### src/rtl/pipe_sel_stage_if.sv
// Bus for pipe_sel_stage: channel inputs, select, pipeline controls and registered outputs.
// The master drives the channels and controls; the slave (the stage itself) drives out_*.
interface pipe_sel_stage_if #(
    parameter int unsigned WIDTH  = 32,
    parameter int unsigned NUM_IN = 4
);
    localparam int unsigned SEL_W = (NUM_IN > 1) ? $clog2(NUM_IN) : 1;

    logic [NUM_IN*WIDTH-1:0] in_data;
    logic [SEL_W-1:0]        sel;
    logic                    in_valid;
    logic                    stall;
    logic                    flush;
    logic                    err_clr;
    logic [WIDTH-1:0]        out_data;
    logic                    out_valid;
    logic [SEL_W-1:0]        out_sel;
    logic                    sel_err;

    modport master (
        output in_data, sel, in_valid, stall, flush, err_clr,
        input  out_data, out_valid, out_sel, sel_err
    );

    modport slave (
        input  in_data, sel, in_valid, stall, flush, err_clr,
        output out_data, out_valid, out_sel, sel_err
    );
endinterface

### src/rtl/pipe_sel_stage.sv
// N-input selector feeding a DEPTH-deep register chain with stall, flush, per-stage valid
// tracking and a sticky out-of-range select flag.
module pipe_sel_stage #(
    parameter int unsigned WIDTH  = 32,
    parameter int unsigned NUM_IN = 4,
    parameter int unsigned DEPTH  = 1
) (
    input logic               clk,
    input logic               rst_n,
    pipe_sel_stage_if.slave   bus
);
    localparam int unsigned SEL_W = (NUM_IN > 1) ? $clog2(NUM_IN) : 1;

    logic [WIDTH-1:0] mux;
    logic             sel_oor;
    logic             accept;

    logic [WIDTH-1:0] data_q  [DEPTH];
    logic [SEL_W-1:0] sel_q   [DEPTH];
    logic             valid_q [DEPTH];
    logic             sel_err_q;

    // Out-of-range selects match no channel and therefore yield zero.
    always_comb begin
        mux = '0;
        for (int k = 0; k < NUM_IN; k++) begin
            if (bus.sel == SEL_W'(k)) begin
                mux = bus.in_data[k*WIDTH +: WIDTH];
            end
        end
    end

    assign sel_oor = (32'(bus.sel) >= NUM_IN);
    assign accept  = !bus.flush && !bus.stall;

    always_ff @(posedge clk or negedge rst_n) begin
        if (!rst_n) begin
            for (int i = 0; i < DEPTH; i++) begin
                data_q[i]  <= '0;
                sel_q[i]   <= '0;
                valid_q[i] <= 1'b0;
            end
        end else if (bus.flush) begin
            // Only the valid bits drop; data and sel are left as stale payload.
            for (int i = 0; i < DEPTH; i++) begin
                valid_q[i] <= 1'b0;
            end
        end else if (!bus.stall) begin
            data_q[0]  <= mux;
            sel_q[0]   <= bus.sel;
            valid_q[0] <= bus.in_valid;
            for (int i = 1; i < DEPTH; i++) begin
                data_q[i]  <= data_q[i-1];
                sel_q[i]   <= sel_q[i-1];
                valid_q[i] <= valid_q[i-1];
            end
        end
    end

    always_ff @(posedge clk or negedge rst_n) begin
        if (!rst_n) begin
            sel_err_q <= 1'b0;
        end else if (accept && bus.in_valid && sel_oor) begin
            sel_err_q <= 1'b1;
        end else if (bus.err_clr) begin
            sel_err_q <= 1'b0;
        end
    end

    assign bus.out_data  = data_q[DEPTH-1];
    assign bus.out_sel   = sel_q[DEPTH-1];
    assign bus.out_valid = valid_q[DEPTH-1];
    assign bus.sel_err   = sel_err_q;
endmodule

### src/flat_wrapper.sv
// flat-port wrapper written by rule: the top's interface ports become plain ports
module pipe_sel_stage_flat 
#(
    parameter int unsigned WIDTH  = 32,
    parameter int unsigned NUM_IN = 4,
    parameter int unsigned DEPTH  = 1
)
  (clk, rst_n, bus_in_data, bus_sel, bus_in_valid, bus_stall, bus_flush, bus_err_clr, bus_out_data, bus_out_valid, bus_out_sel, bus_sel_err);
  pipe_sel_stage_if #(.WIDTH(WIDTH), .NUM_IN(NUM_IN)) bus_i ();
  input logic clk;
  input logic rst_n;
  input wire logic [$bits(bus_i.in_data)-1:0] bus_in_data;
  input wire logic [$bits(bus_i.sel)-1:0] bus_sel;
  input wire logic [$bits(bus_i.in_valid)-1:0] bus_in_valid;
  input wire logic [$bits(bus_i.stall)-1:0] bus_stall;
  input wire logic [$bits(bus_i.flush)-1:0] bus_flush;
  input wire logic [$bits(bus_i.err_clr)-1:0] bus_err_clr;
  output wire logic [$bits(bus_i.out_data)-1:0] bus_out_data;
  output wire logic [$bits(bus_i.out_valid)-1:0] bus_out_valid;
  output wire logic [$bits(bus_i.out_sel)-1:0] bus_out_sel;
  output wire logic [$bits(bus_i.sel_err)-1:0] bus_sel_err;
  assign bus_i.in_data = bus_in_data;
  assign bus_i.sel = bus_sel;
  assign bus_i.in_valid = bus_in_valid;
  assign bus_i.stall = bus_stall;
  assign bus_i.flush = bus_flush;
  assign bus_i.err_clr = bus_err_clr;
  assign bus_out_data = bus_i.out_data;
  assign bus_out_valid = bus_i.out_valid;
  assign bus_out_sel = bus_i.out_sel;
  assign bus_sel_err = bus_i.sel_err;
  pipe_sel_stage #(.WIDTH(WIDTH), .NUM_IN(NUM_IN), .DEPTH(DEPTH)) u_core (.clk(clk), .rst_n(rst_n), .bus(bus_i));
endmodule
### config.mk
export PLATFORM = asap7
export DESIGN_NAME = pipe_sel_stage_flat
export DESIGN_NICKNAME = d
export VERILOG_FILES = /design/src/rtl/pipe_sel_stage_if.sv /design/src/rtl/pipe_sel_stage.sv /design/src/flat_wrapper.sv
export SDC_FILE = /design/constraint.sdc
export NUM_CORES = 1
export LEC_CHECK = 0
export ABC_AREA = 0
export BUFFER_PORTS_ARGS = -buffer_cell BUFx4_ASAP7_75t_R
export CORE_MARGIN = 1
export CORE_UTILIZATION = 40
export CORNER = BC
export DETAILED_ROUTE_END_ITERATION = 8
export PLACE_DENSITY = 0.77
export SETUP_SLACK_MARGIN = 30.0
export SLEW_MARGIN = 20
export SYNTH_ARGS = -nofsm -noshare
export SYNTH_HDL_FRONTEND = slang
export SYNTH_SLANG_ARGS = --single-unit
### constraint.sdc
# times in ps, capacitances in fF
create_clock -name clk -period 248 [get_ports clk]
set_clock_uncertainty 5 [all_clocks]
set_input_delay 49.6 -clock clk [delete_from_list [all_inputs] [get_ports clk]]
set_output_delay 49.6 -clock clk [all_outputs]
set_load 1 [all_outputs]
==> run summary, run 1 <==
* **hold_buf cts** 0
* **number of buffers inserted by port buffering** 169
* **warnings from Yosys** 1
* **power share of the combinational group** 45.6%
* **DRT iter0 DRCs** 24
* **buffer cell driving the clock tree root** BUFx4_ASAP7_75t_R
* **remaining antenna violation count after routing** 0
* **count of maximum capacitance violations** 0
* **outcome** finished, final reports clean
* **die span in y** 13.20 um
* **final non-filler cell total** 576
* **post-DP HPWL** 924.1 um
* **routed len/inst** 1.960 um
* **data required time at the worst endpoint** 193 ps
* **Total Wirelength** 1.129 mm
* **number of hold violations in the final report** 0
* **power dissipated by switching net loads** 227.5 uW
* **largest net degree at the start of global routing** 66
* **post-synthesis cell area** 50.14 sq um
* **pre-CTS WS** 54.00 ps
* **critical path launch point type** flop
* **slew at the pin closest to its max-slew limit** 117.5 ps
* **growth of design area from synthesis to finish** 40.42%
* **flip-flop and latch count after synthesis** 35
* **per-instance average area after synthesis** 0.1655 sq um
* **leading register cell type out of synthesis** DFFASRHQNx1_ASAP7_75t_R
* **Setup CP Type** flop to output port
* **Power Dens Cells** 10670 nW/um^2
* **Total GRT Usage** 7.945%
* **DRC violations left** 0
* **maximum VDD drop** 5.101 mV
* **Crit Path Max Fanout** 2
* **global-route wire length before repair** 1.773 mm
* **async set-or-reset flop fraction in the synthesized netlist** 100.0%
* **part of the cycle the worst path needs** 69.93%
* **setup slack after layout** 74.57 ps
* **number of gates resized after CTS** 0
* **initial cell density of the core** 40.72%
* **sequential group share of total power** 31.6%
* **Netlist cell types** 18
* **final antenna diode count** 0
* **maximum clock rate** 5766 MHz
* **vias per cell** 6.063
* **clk slew on worst S/H paths** 19 ps
* **Post-CTS Setup Repair Bufs** 0
* **cell accounting for the most synthesized area** AO211x2_ASAP7_75t_R
* **sequential-to-total area share from yosys stat** 26.46%
* **CTS tree** done
* **Setup TNS** 0 ps
* **sequential cell area** 13.27 sq um
* **Row Count** 41
* **switching power as a share of total power** 30.28%
* **die area** 174.1 sq um
* **Max clock buf depth** 2
* **RSZ-0062 raised after global routing** no
* **power consumption** 751.2 uW
* **Min Clock Period, post-route** 173.4 ps
* **number of top-level pins** 172
* **share of post-route cells with drive strength above 1** 70.45%
* **clock insertion delay at the later pin of the skew report** 41 ps
* **worst hold-check path type** primary input to asynchronous set/reset pin
* **top cells by count, synth** AO211x2_ASAP7_75t_R (64), AND2x2_ASAP7_75t_R (52), INVx1_ASAP7_75t_R (36)
* **endpoint type of the worst setup path** output port
* **leading post-synthesis cells by cell area** AO211x2_ASAP7_75t_R (30%), DFFASRHQNx1_ASAP7_75t_R (26%), AO31x2_ASAP7_75t_R (15%)
* **internal portion of total power** 523.7 uW
* **most instantiated library cell after synthesis** AO211x2_ASAP7_75t_R
* **vias post-DR** 3492
* **cell total after placement** 568
* **signal arrival time at the worst endpoint** 119 ps
* **overall die width** 13.20 um
* **max-slew violations** 0
* **number of iterations in the first detailed-routing pass** 2
* **worst-case headroom to the max-slew limit** 63.28%
* **Layout fillers** 664
* **global route total overflow** 0
* **cell count after synthesis** 303
* **via count of the first global-routing pass** 3687
* **Pleak** 35.41 nW
* **area of the multi-input gates** 32.28 sq um
* **RD Place Congestion** 0.5520
* **Core Region** 123.1 sq um
* **Yosys top cell area share** 29.78%
* **CTS H-Tree Depth** 2
* **Clock Sink Count** 35
* **Final setup viols** 0
* **portion of total power attributed to the clock network** 22.8%
* **Inserted Clock Buffers** 5
* **final net count** 629
==> critical path: stages (launching register included) <==
cell and delay, ps:
DFFASRHQNx1_ASAP7_75t_R 48, INVx1_ASAP7_75t_R 9, BUFx4_ASAP7_75t_R 18
==> power groups by stage <==
stage	Combinational (mW)	Sequential (mW)	Clock (mW)
2_1_floorplan	0.198	0.238	0
3_5_place_dp	0.345	0.241	0
4_1_cts	0.346	0.237	0.176
6_report	0.343	0.237	0.171
3_3_place_gp	0.341	0.241	0
5_1_grt	0.357	0.239	0.184
==> metal layers <==
metal / vias to the layer above / GRT usage [%] / wire [um]
M1: 1379 / - / -
M2: 1755 / 15.11 / 386
M3: 218 / 14.43 / 494
M4: 140 / 3.028 / 84
M5: 0 / 7.123 / 164
M6: 0 / 0 / 0
M7: - / 0 / 0
==> per-stage QoR <==
step	utilization (%)	hold WS, ps	cell area (sq um)
finish	57.18	10.84	70.41
global route	57.18	9.360	70.41
CTS	57.18	11.03	70.41
detailed placement	56.37	44.83	69.42
global placement	56.37	45.25	69.42
floorplan	-	27.70	51.63
==> path summary, 6_finish.rpt <==
| kind | startpoint | to | slack [ps] | cells past startpoint |
|---|---|---|---|---|
| max | u_core.bus.out_data[6] | bus_out_data[6] | 75 | 2 |
| min | rst_n | u_core.bus.out_data[18] | 11 | 1 |
| max reg2reg | u_core.bus.out_data[0] | u_core.bus.out_data[0] | 152 | 2 |
| min reg2reg | u_core.bus.out_data[5] | u_core.bus.out_data[5] | 46 | 2 |
| max in group asynchronous | rst_n | u_core.bus.out_data[31] | 208 | 1 |
| min in group clk | bus_flush | u_core.bus.out_valid | 12 | 2 |
==> registers in the layout, indices dropped and copies added, names as in the netlist <==
register,cells
u_core.bus.out_data,32
u_core.bus.out_sel,2
u_core.bus.out_valid,1
==> cell type report <==
| class | count | area share, % |
|---|---|---|
| timing repair buffer | 177 | 25.82 |
| sequential | 35 | 18.84 |
| tie | 36 | 2.236 |
| clock buffer | 7 | 1.305 |
| multi-input combinational | 200 | 45.85 |
| inverter | 38 | 2.444 |
| tap | 82 | 3.396 |
| clock inverter | 1 | 0.1035 |
==> cell usage in the layout, fill, tap and decap left out, drive strengths merged <==
master,instances
DFFASRHQN,35
NAND2,2
AOI21,1
AND2,64
TIEHI,35
AO211,64
BUF,184
AO21,2
AO31,32
INV,39
NOR2,35
TIELO,1
==> cells by family (layout without fill, tap and decap cells) <==
logic type	count (synthesis)	after routing	synth area share, %
AND/OR/NAND/NOR	101	101	19.02
AO/OA/AOI/OAI	99	99	45.25
buffers and inverters	66	223	9.101
flip-flops	35	35	26.46
other	2	36	0.1745
(Power assumes the default switching activity.)
==> inputs of run 2 (changes only) <==
clock period = 160 ps   (was 248 ps; I/O delays follow)
==> run 2 against run 1 <==
  * Critical path depth is the same
  * Die area is the same
  * Non-clock buffer count grew 52
  * Routed wire length grew 3.9%
  * Largest cell class unchanged
  * Largest power group unchanged
==> run summary, run 2 (same netlist as run 1, synthesis figures left out) <==
* **maximum VDD drop** 11.51 mV, +130%
* **sequential cell area** 13.27 sq um, unchanged
* **part of the cycle the worst path needs** 93.43%
* **Row Count** 41, unchanged
* **Power Dens Cells** 16790 nW/um^2, +57%
* **switching power as a share of total power** 29.95%, -0.33 points
* **sequential group share of total power** 28.1%, -3.5 points
* **number of flip-flops in the largest register** 32, unchanged
* **share of post-route cells with drive strength above 1** 73.26%, +2.8 points
* **Core Region** 123.1 sq um, unchanged
* **final net count** 681, +8.3%
* **Pleak** 40.05 nW, +13%
* **worst-case headroom to the max-slew limit** 76.76%, +13 points
* **count of maximum capacitance violations** 0, unchanged
* **slew at the pin closest to its max-slew limit** 74.38 ps, -43.11 ps
* **die span in y** 13.20 um, unchanged
* **RD Place Congestion** 0.5408, -2.0%
* **vias per cell** 5.791, -4.5%
* **endpoint type of the worst setup path** output port
* **vias post-DR** 3637, +4.2%
* **DRT iter0 DRCs** 66, +180%
* **number of hold violations in the final report** 0, unchanged
* **commonest non-fill, non-tap cells in the layout** BUFx4_ASAP7_75t_R (139), AO211x2_ASAP7_75t_R (64), AND2x2_ASAP7_75t_R (52)
* **r2r startpoint** u_core.bus.out_data[0]
* **global-route wire length before repair** 1.868 mm, +5.4%
* **max-slew violations** 0, unchanged
* **CTS tree** done
* **clock insertion delay at the later pin of the skew report** 41 ps, about the same
* **final non-filler cell total** 628, +9.0%
* **Setup TNS** 0 ps, unchanged
* **critical path launch point type** flop
* **post-DP HPWL** 961.5 um, +4.0%
* **via count of the first global-routing pass** 3873, +5.0%
* **leading cell type in the layout, fill and taps excluded** BUFx4_ASAP7_75t_R
* **number of top-level pins** 172, unchanged
* **power dissipated by switching net loads** 381.0 uW, +68%
* **Layout fillers** 643, -3.2%
* **hold_sp** bus_in_valid
* **routed len/inst** 1.868 um, -4.7%
* **Total Wirelength** 1.173 mm, +3.9%
* **Crit Path Max Fanout** 2, unchanged
* **power consumption** 1.272 mW, +69%
* **area of the multi-input gates** 32.28 sq um, unchanged
* **largest net degree at the start of global routing** 36, -45%
* **power share of the combinational group** 51.1%, +5.5 points
* **growth of design area from synthesis to finish** 51.15%
* **final antenna diode count** 0, unchanged
* **Min Clock Period, post-route** 149.5 ps
* **maximum clock rate** 6690 MHz
* **number of buffers inserted by port buffering** 169, unchanged
* **clk slew on worst S/H paths** 17 ps, -2 ps
* **CTS H-Tree Depth** 2, unchanged
* **number of iterations in the first detailed-routing pass** 3, +1
* **Clock Sink Count** 35, unchanged
* **worst reg2reg setup slack** 41 ps, -111 ps
* **Total GRT Usage** 8.310%, +0.37 points
* **worst hold-check path type** primary input to flop
* **Max clock buf depth** 2, unchanged
* **die area** 174.1 sq um, unchanged
* **remaining antenna violation count after routing** 0, unchanged
* **DRC violations left** 0, unchanged
* **Setup CP Type** flop to output port
* **CP Launch Point** u_core.bus.out_data[14]
* **buffer cell driving the clock tree root** BUFx4_ASAP7_75t_R
* **Inserted Clock Buffers** 5, unchanged
* **RSZ-0062 raised after global routing** yes
* **worst hold slack** 3.299 ps, -7.538 ps
* **overall die width** 13.20 um, unchanged
* **internal portion of total power** 891.1 uW, +70%
* **cell total after placement** 576, +1.4%
* **global route total overflow** 0, unchanged
* **signal arrival time at the worst endpoint** 112 ps, -6 ps
* **outcome** finished, final reports clean
* **initial cell density of the core** 40.72%, unchanged
* **Final setup viols** 0, unchanged
* **portion of total power attributed to the clock network** 20.8%, -2.0 points
* **data required time at the worst endpoint** 123 ps, -70 ps
## run 2: cell types whose count changed in the layout (fill, tap and decap cells not counted)
cell	previous run	this run
BUFx3_ASAP7_75t_R	4	48
BUFx2_ASAP7_75t_R	0	2
BUFx6f_ASAP7_75t_R	4	10
BUFx4_ASAP7_75t_R	174	139
BUFx4f_ASAP7_75t_R	0	35
## run 2: final cells by class
type                            instances  area share [%]
Multi-Input combinational cell        200           42.59
Timing Repair Buffer                  229           31.09
Sequential cell                        35           17.51
Tap cell                               82           3.155
Inverter                               38           2.270
Tie cell                               36           2.078
Clock buffer                            7           1.212
Clock inverter                          1         0.09619
## run 2: power by group through the flow
stage,sequential (mW),clock [mW],combinational [mW]
finish,0.358,0.265,0.650
global route,0.361,0.280,0.677
detailed placement,0.374,0,0.543
floorplan,0.369,0,0.309
CTS,0.358,0.269,0.638
global placement,0.373,0,0.538
## run 2: worst max-delay path, stage by stage (launching register included)
cell	delay, ps
DFFASRHQNx1_ASAP7_75t_R	46
INVx1_ASAP7_75t_R	11
BUFx4f_ASAP7_75t_R	13
## run 2: final timing paths
check                                              end  cells past startpoint
worst max-delay path                  bus_out_data[14]                      2
worst min-delay path              u_core.bus.out_valid                      3
worst max register to register  u_core.bus.out_data[0]                      4
worst min register to register  u_core.bus.out_data[4]                      3
max in group asynchronous       u_core.bus.out_data[0]                      2
min in group asynchronous        u_core.bus.out_sel[1]                      2
## run 2: metal layers
metal / GRT usage (%) / share of wire (%) / up-vias / wire (um)
M7: 0 / 0 / - / 0
M6: 0 / 0 / 0 / 0
M5: 6.186 / 12 / 2 / 140
M4: 2.915 / 8.4 / 139 / 98
M3: 16.01 / 46 / 235 / 542
M2: 16.08 / 33 / 1778 / 392
M1: - / - / 1483 / -
## run 2: metrics by stage
step           instance area, sq um  utilization, %  setup slack, ps
3_5_place_dp                  70.47           57.22           -1.313
3_3_place_gp                  70.47           57.22            1.076
4_1_cts                       75.09           60.98            8.624
5_1_grt                       75.79           61.54            6.106
6_report                      75.79           61.54            10.52
2_1_floorplan                 51.88               -            30.67
## run 2: timing repair
item                       in CTS  in global routing
setup endpoints to repair      35                 35
pin swaps                       0                  0
setup buffers                  34                  8
hold endpoints to repair       36                  0
hold buffers                    2                  0
resized for setup              35                  0
==> inputs of run 3 (changes only) <==
PLACE_DENSITY = 0.8   (was 0.77)
clock period = 130 ps   (was 160 ps; I/O delays follow)
==> run 3 against run 2 <==
  * The flow now finishes with violations (negative setup slack)
  * Largest power group unchanged
  * Sequential cell count unchanged
  * Setup slack worse by 24 ps
  * Cell count up 0.64%
  * Clock power up 15%
  * Register-to-register slack worse by 26 ps
  * Sequential share of layout area down 0.43 points
  * First-iteration DRC count down 7.6%
==> run summary, run 3 (same netlist as run 1, synthesis figures left out) <==
* **vias post-DR** 3701, +1.8%
* **buffer cell driving the clock tree root** BUFx4_ASAP7_75t_R
* **final antenna diode count** 0, unchanged
* **CTS H-Tree Depth** 2, unchanged
* **DRC violations left** 0, unchanged
* **number of iterations in the first detailed-routing pass** 2, -1
* **final net count** 685, +0.59%
* **via count of the first global-routing pass** 4004, +3.4%
* **post-DP HPWL** 956.3 um, -0.54%
* **routed len/inst** 1.866 um, -0.12%
* **remaining antenna violation count after routing** 0, unchanged
* **die span in y** 13.20 um, unchanged
* **count of maximum capacitance violations** 0, unchanged
* **Max clock buf depth** 2, unchanged
* **worst-case headroom to the max-slew limit** 78.16%, +1.4 points
* **critical path launch point type** flop
* **violations in the final reports** negative setup slack
* **Core Region** 123.1 sq um, unchanged
* **DRT iter0 DRCs** 61, -7.6%
* **crit-path leading delay family** flip-flops
* **number of buffers inserted by port buffering** 169, unchanged
* **Crit path buffers/inverters** 2, unchanged
* **length in cells of the worst reg-to-reg path** 4, unchanged
* **reg-to-reg critical path endpoint** u_core.bus.out_data[13]
* **number of top-level pins** 172, unchanged
* **Min Clock Period, post-route** 143.0 ps
* **number of hold violations in the final report** 0, unchanged
* **die area** 174.1 sq um, unchanged
* **share of post-route cells with drive strength above 1** 76.00%, +2.7 points
* **number of flip-flops in the largest register** 32, unchanged
* **clock insertion delay at the later pin of the skew report** 41 ps, about the same
* **slew at the pin closest to its max-slew limit** 69.89 ps, -4.494 ps
* **Final setup viols** 35, +35
* **crit path cell chain** INVx1, BUFx4f
* **maximum clock rate** 6991 MHz
* **cell type of the slowest stage on the worst timing path** DFFASRHQNx1_ASAP7_75t_R
* **CTS tree** done
* **final non-filler cell total** 632, +0.64%
* **growth of design area from synthesis to finish** 54.93%
* **RD Place Congestion** 0.5480, +1.3%
* **r2r startpoint** u_core.bus.out_data[13]
* **worst hold-check path type** primary input to asynchronous set/reset pin
* **cell total after placement** 583, +1.2%
* **maximum VDD drop** 11.71 mV, +1.7%
* **Setup CP Type** flop to output port
* **data required time at the worst endpoint** 99 ps, -24 ps
* **clk slew on worst S/H paths** 16 ps, about the same
* **endpoint type of the worst setup path** output port
* **Setup TNS** -359.9 ps, -359.9 ps
* **global-route wire length before repair** 1.879 mm, +0.59%
* **Pleak** 41.84 nW, +4.5%
* **Inserted Clock Buffers** 5, unchanged
* **CP Launch Point** u_core.bus.out_data[31]
* **Row Count** 41, unchanged
* **global route total overflow** 0, unchanged
* **maximum single-stage delay on the critical path** 46 ps, about the same
* **outcome** finished with violations
* **RSZ-0062 raised after global routing** yes
* **Clock Sink Count** 35, unchanged
* **initial cell density of the core** 40.72%, unchanged
* **Total Wirelength** 1.179 mm, +0.51%
* **stages on the worst setup path** 2, unchanged
* **Total GRT Usage** 8.353%, +0.042 points
* **commonest non-fill, non-tap cells in the layout** BUFx4_ASAP7_75t_R (139), AO211x2_ASAP7_75t_R (64), AND2x2_ASAP7_75t_R (50)
* **vias per cell** 5.856, +1.1%
* **largest net degree at the start of global routing** 36, unchanged
* **Worst Setup EP** bus_out_data[31]
* **overall die width** 13.20 um, unchanged
* **max-slew violations** 0, unchanged
* **Power Dens Cells** 20300 nW/um^2, +21%
* **setup slack after layout** -13.04 ps, -23.56 ps
* **signal arrival time at the worst endpoint** 112 ps, about the same
* **Crit Path Max Fanout** 2, unchanged
* **part of the cycle the worst path needs** 110.0%
* **worst reg2reg setup slack** 16 ps, -26 ps
* **leading cell type in the layout, fill and taps excluded** BUFx4_ASAP7_75t_R
[run 3: cell count changes in the layout (fill, tap and decap cells not counted), moves of 2 or more]
cell | previous run | this run
BUFx12f_ASAP7_75t_R | 0 | 2
BUFx6f_ASAP7_75t_R | 10 | 16
AND2x2_ASAP7_75t_R | 52 | 50
INVx3_ASAP7_75t_R | 3 | 0
BUFx2_ASAP7_75t_R | 2 | 5
NOR2x2_ASAP7_75t_R | 1 | 14
AND2x4_ASAP7_75t_R | 12 | 14
NOR2x1_ASAP7_75t_R | 34 | 21
BUFx3_ASAP7_75t_R | 48 | 42
[run 3: metrics by stage]
stage	hold WS [ps]	power [mW]	utilization, %	area (sq um)	setup WS (ps)
6_report	1.831	1.577	63.08	77.68	-13.04
5_1_grt	1.357	1.628	63.08	77.68	-16.95
4_1_cts	0.4997	1.555	62.12	76.50	-14.38
3_5_place_dp	33.34	1.142	58.02	71.44	-22.83
3_3_place_gp	33.74	1.133	58.02	71.44	-22.48
2_1_floorplan	4.097	0.8416	-	52.50	10.30
[run 3: where the power goes]
part	internal, mW	leakage [nW]	switching, mW
combinational	0.527	37.1	0.304
clock	0.171	0.728	0.133
sequential	0.404	4.02	0.0377
[run 3: worst min path at each step]
stage / startpoint / end / slack, ps / depth (start not counted)
global route: rst_n / u_core.bus.out_data[6] / 1 / 2
detailed placement: rst_n / u_core.bus.out_data[8] / 33 / 1
CTS: rst_n / u_core.bus.out_data[6] / 0.5 / 2
floorplan: rst_n / u_core.bus.out_data[0] / 4 / 0
global placement: rst_n / u_core.bus.out_data[8] / 34 / 1
finish: rst_n / u_core.bus.out_data[5] / 2 / 2
[run 3: what timing repair did]
action | in CTS | in global routing
resized for setup | 45 | 15
cloned | 1 | 0
endpoints found under the setup margin | 61 | 67
hold endpoints to repair | 36 | 0
hold buffers | 4 | 0
setup buffers | 32 | 4
[run 3: metal layers]
layer	global-route usage, %	wire length, um	up-vias	share of wire (%)
M1	-	-	1491	-
M2	17.06	417	1879	35
M3	16.25	542	240	46
M4	3.277	120	91	10
M5	4.616	98	0	8.3
M6	0	0	0	0
M7	0	0	-	0
[run 3: cell type report]
cell class                      instances  area (sq um)
Clock buffer                            8        0.9331
Fill cell                             584         45.46
Inverter                               38         1.779
Multi-Input combinational cell        200         33.15
Sequential cell                        35         13.27
Tap cell                               82         2.391
Tie cell                               36         1.575
Timing Repair Buffer                  233         24.58
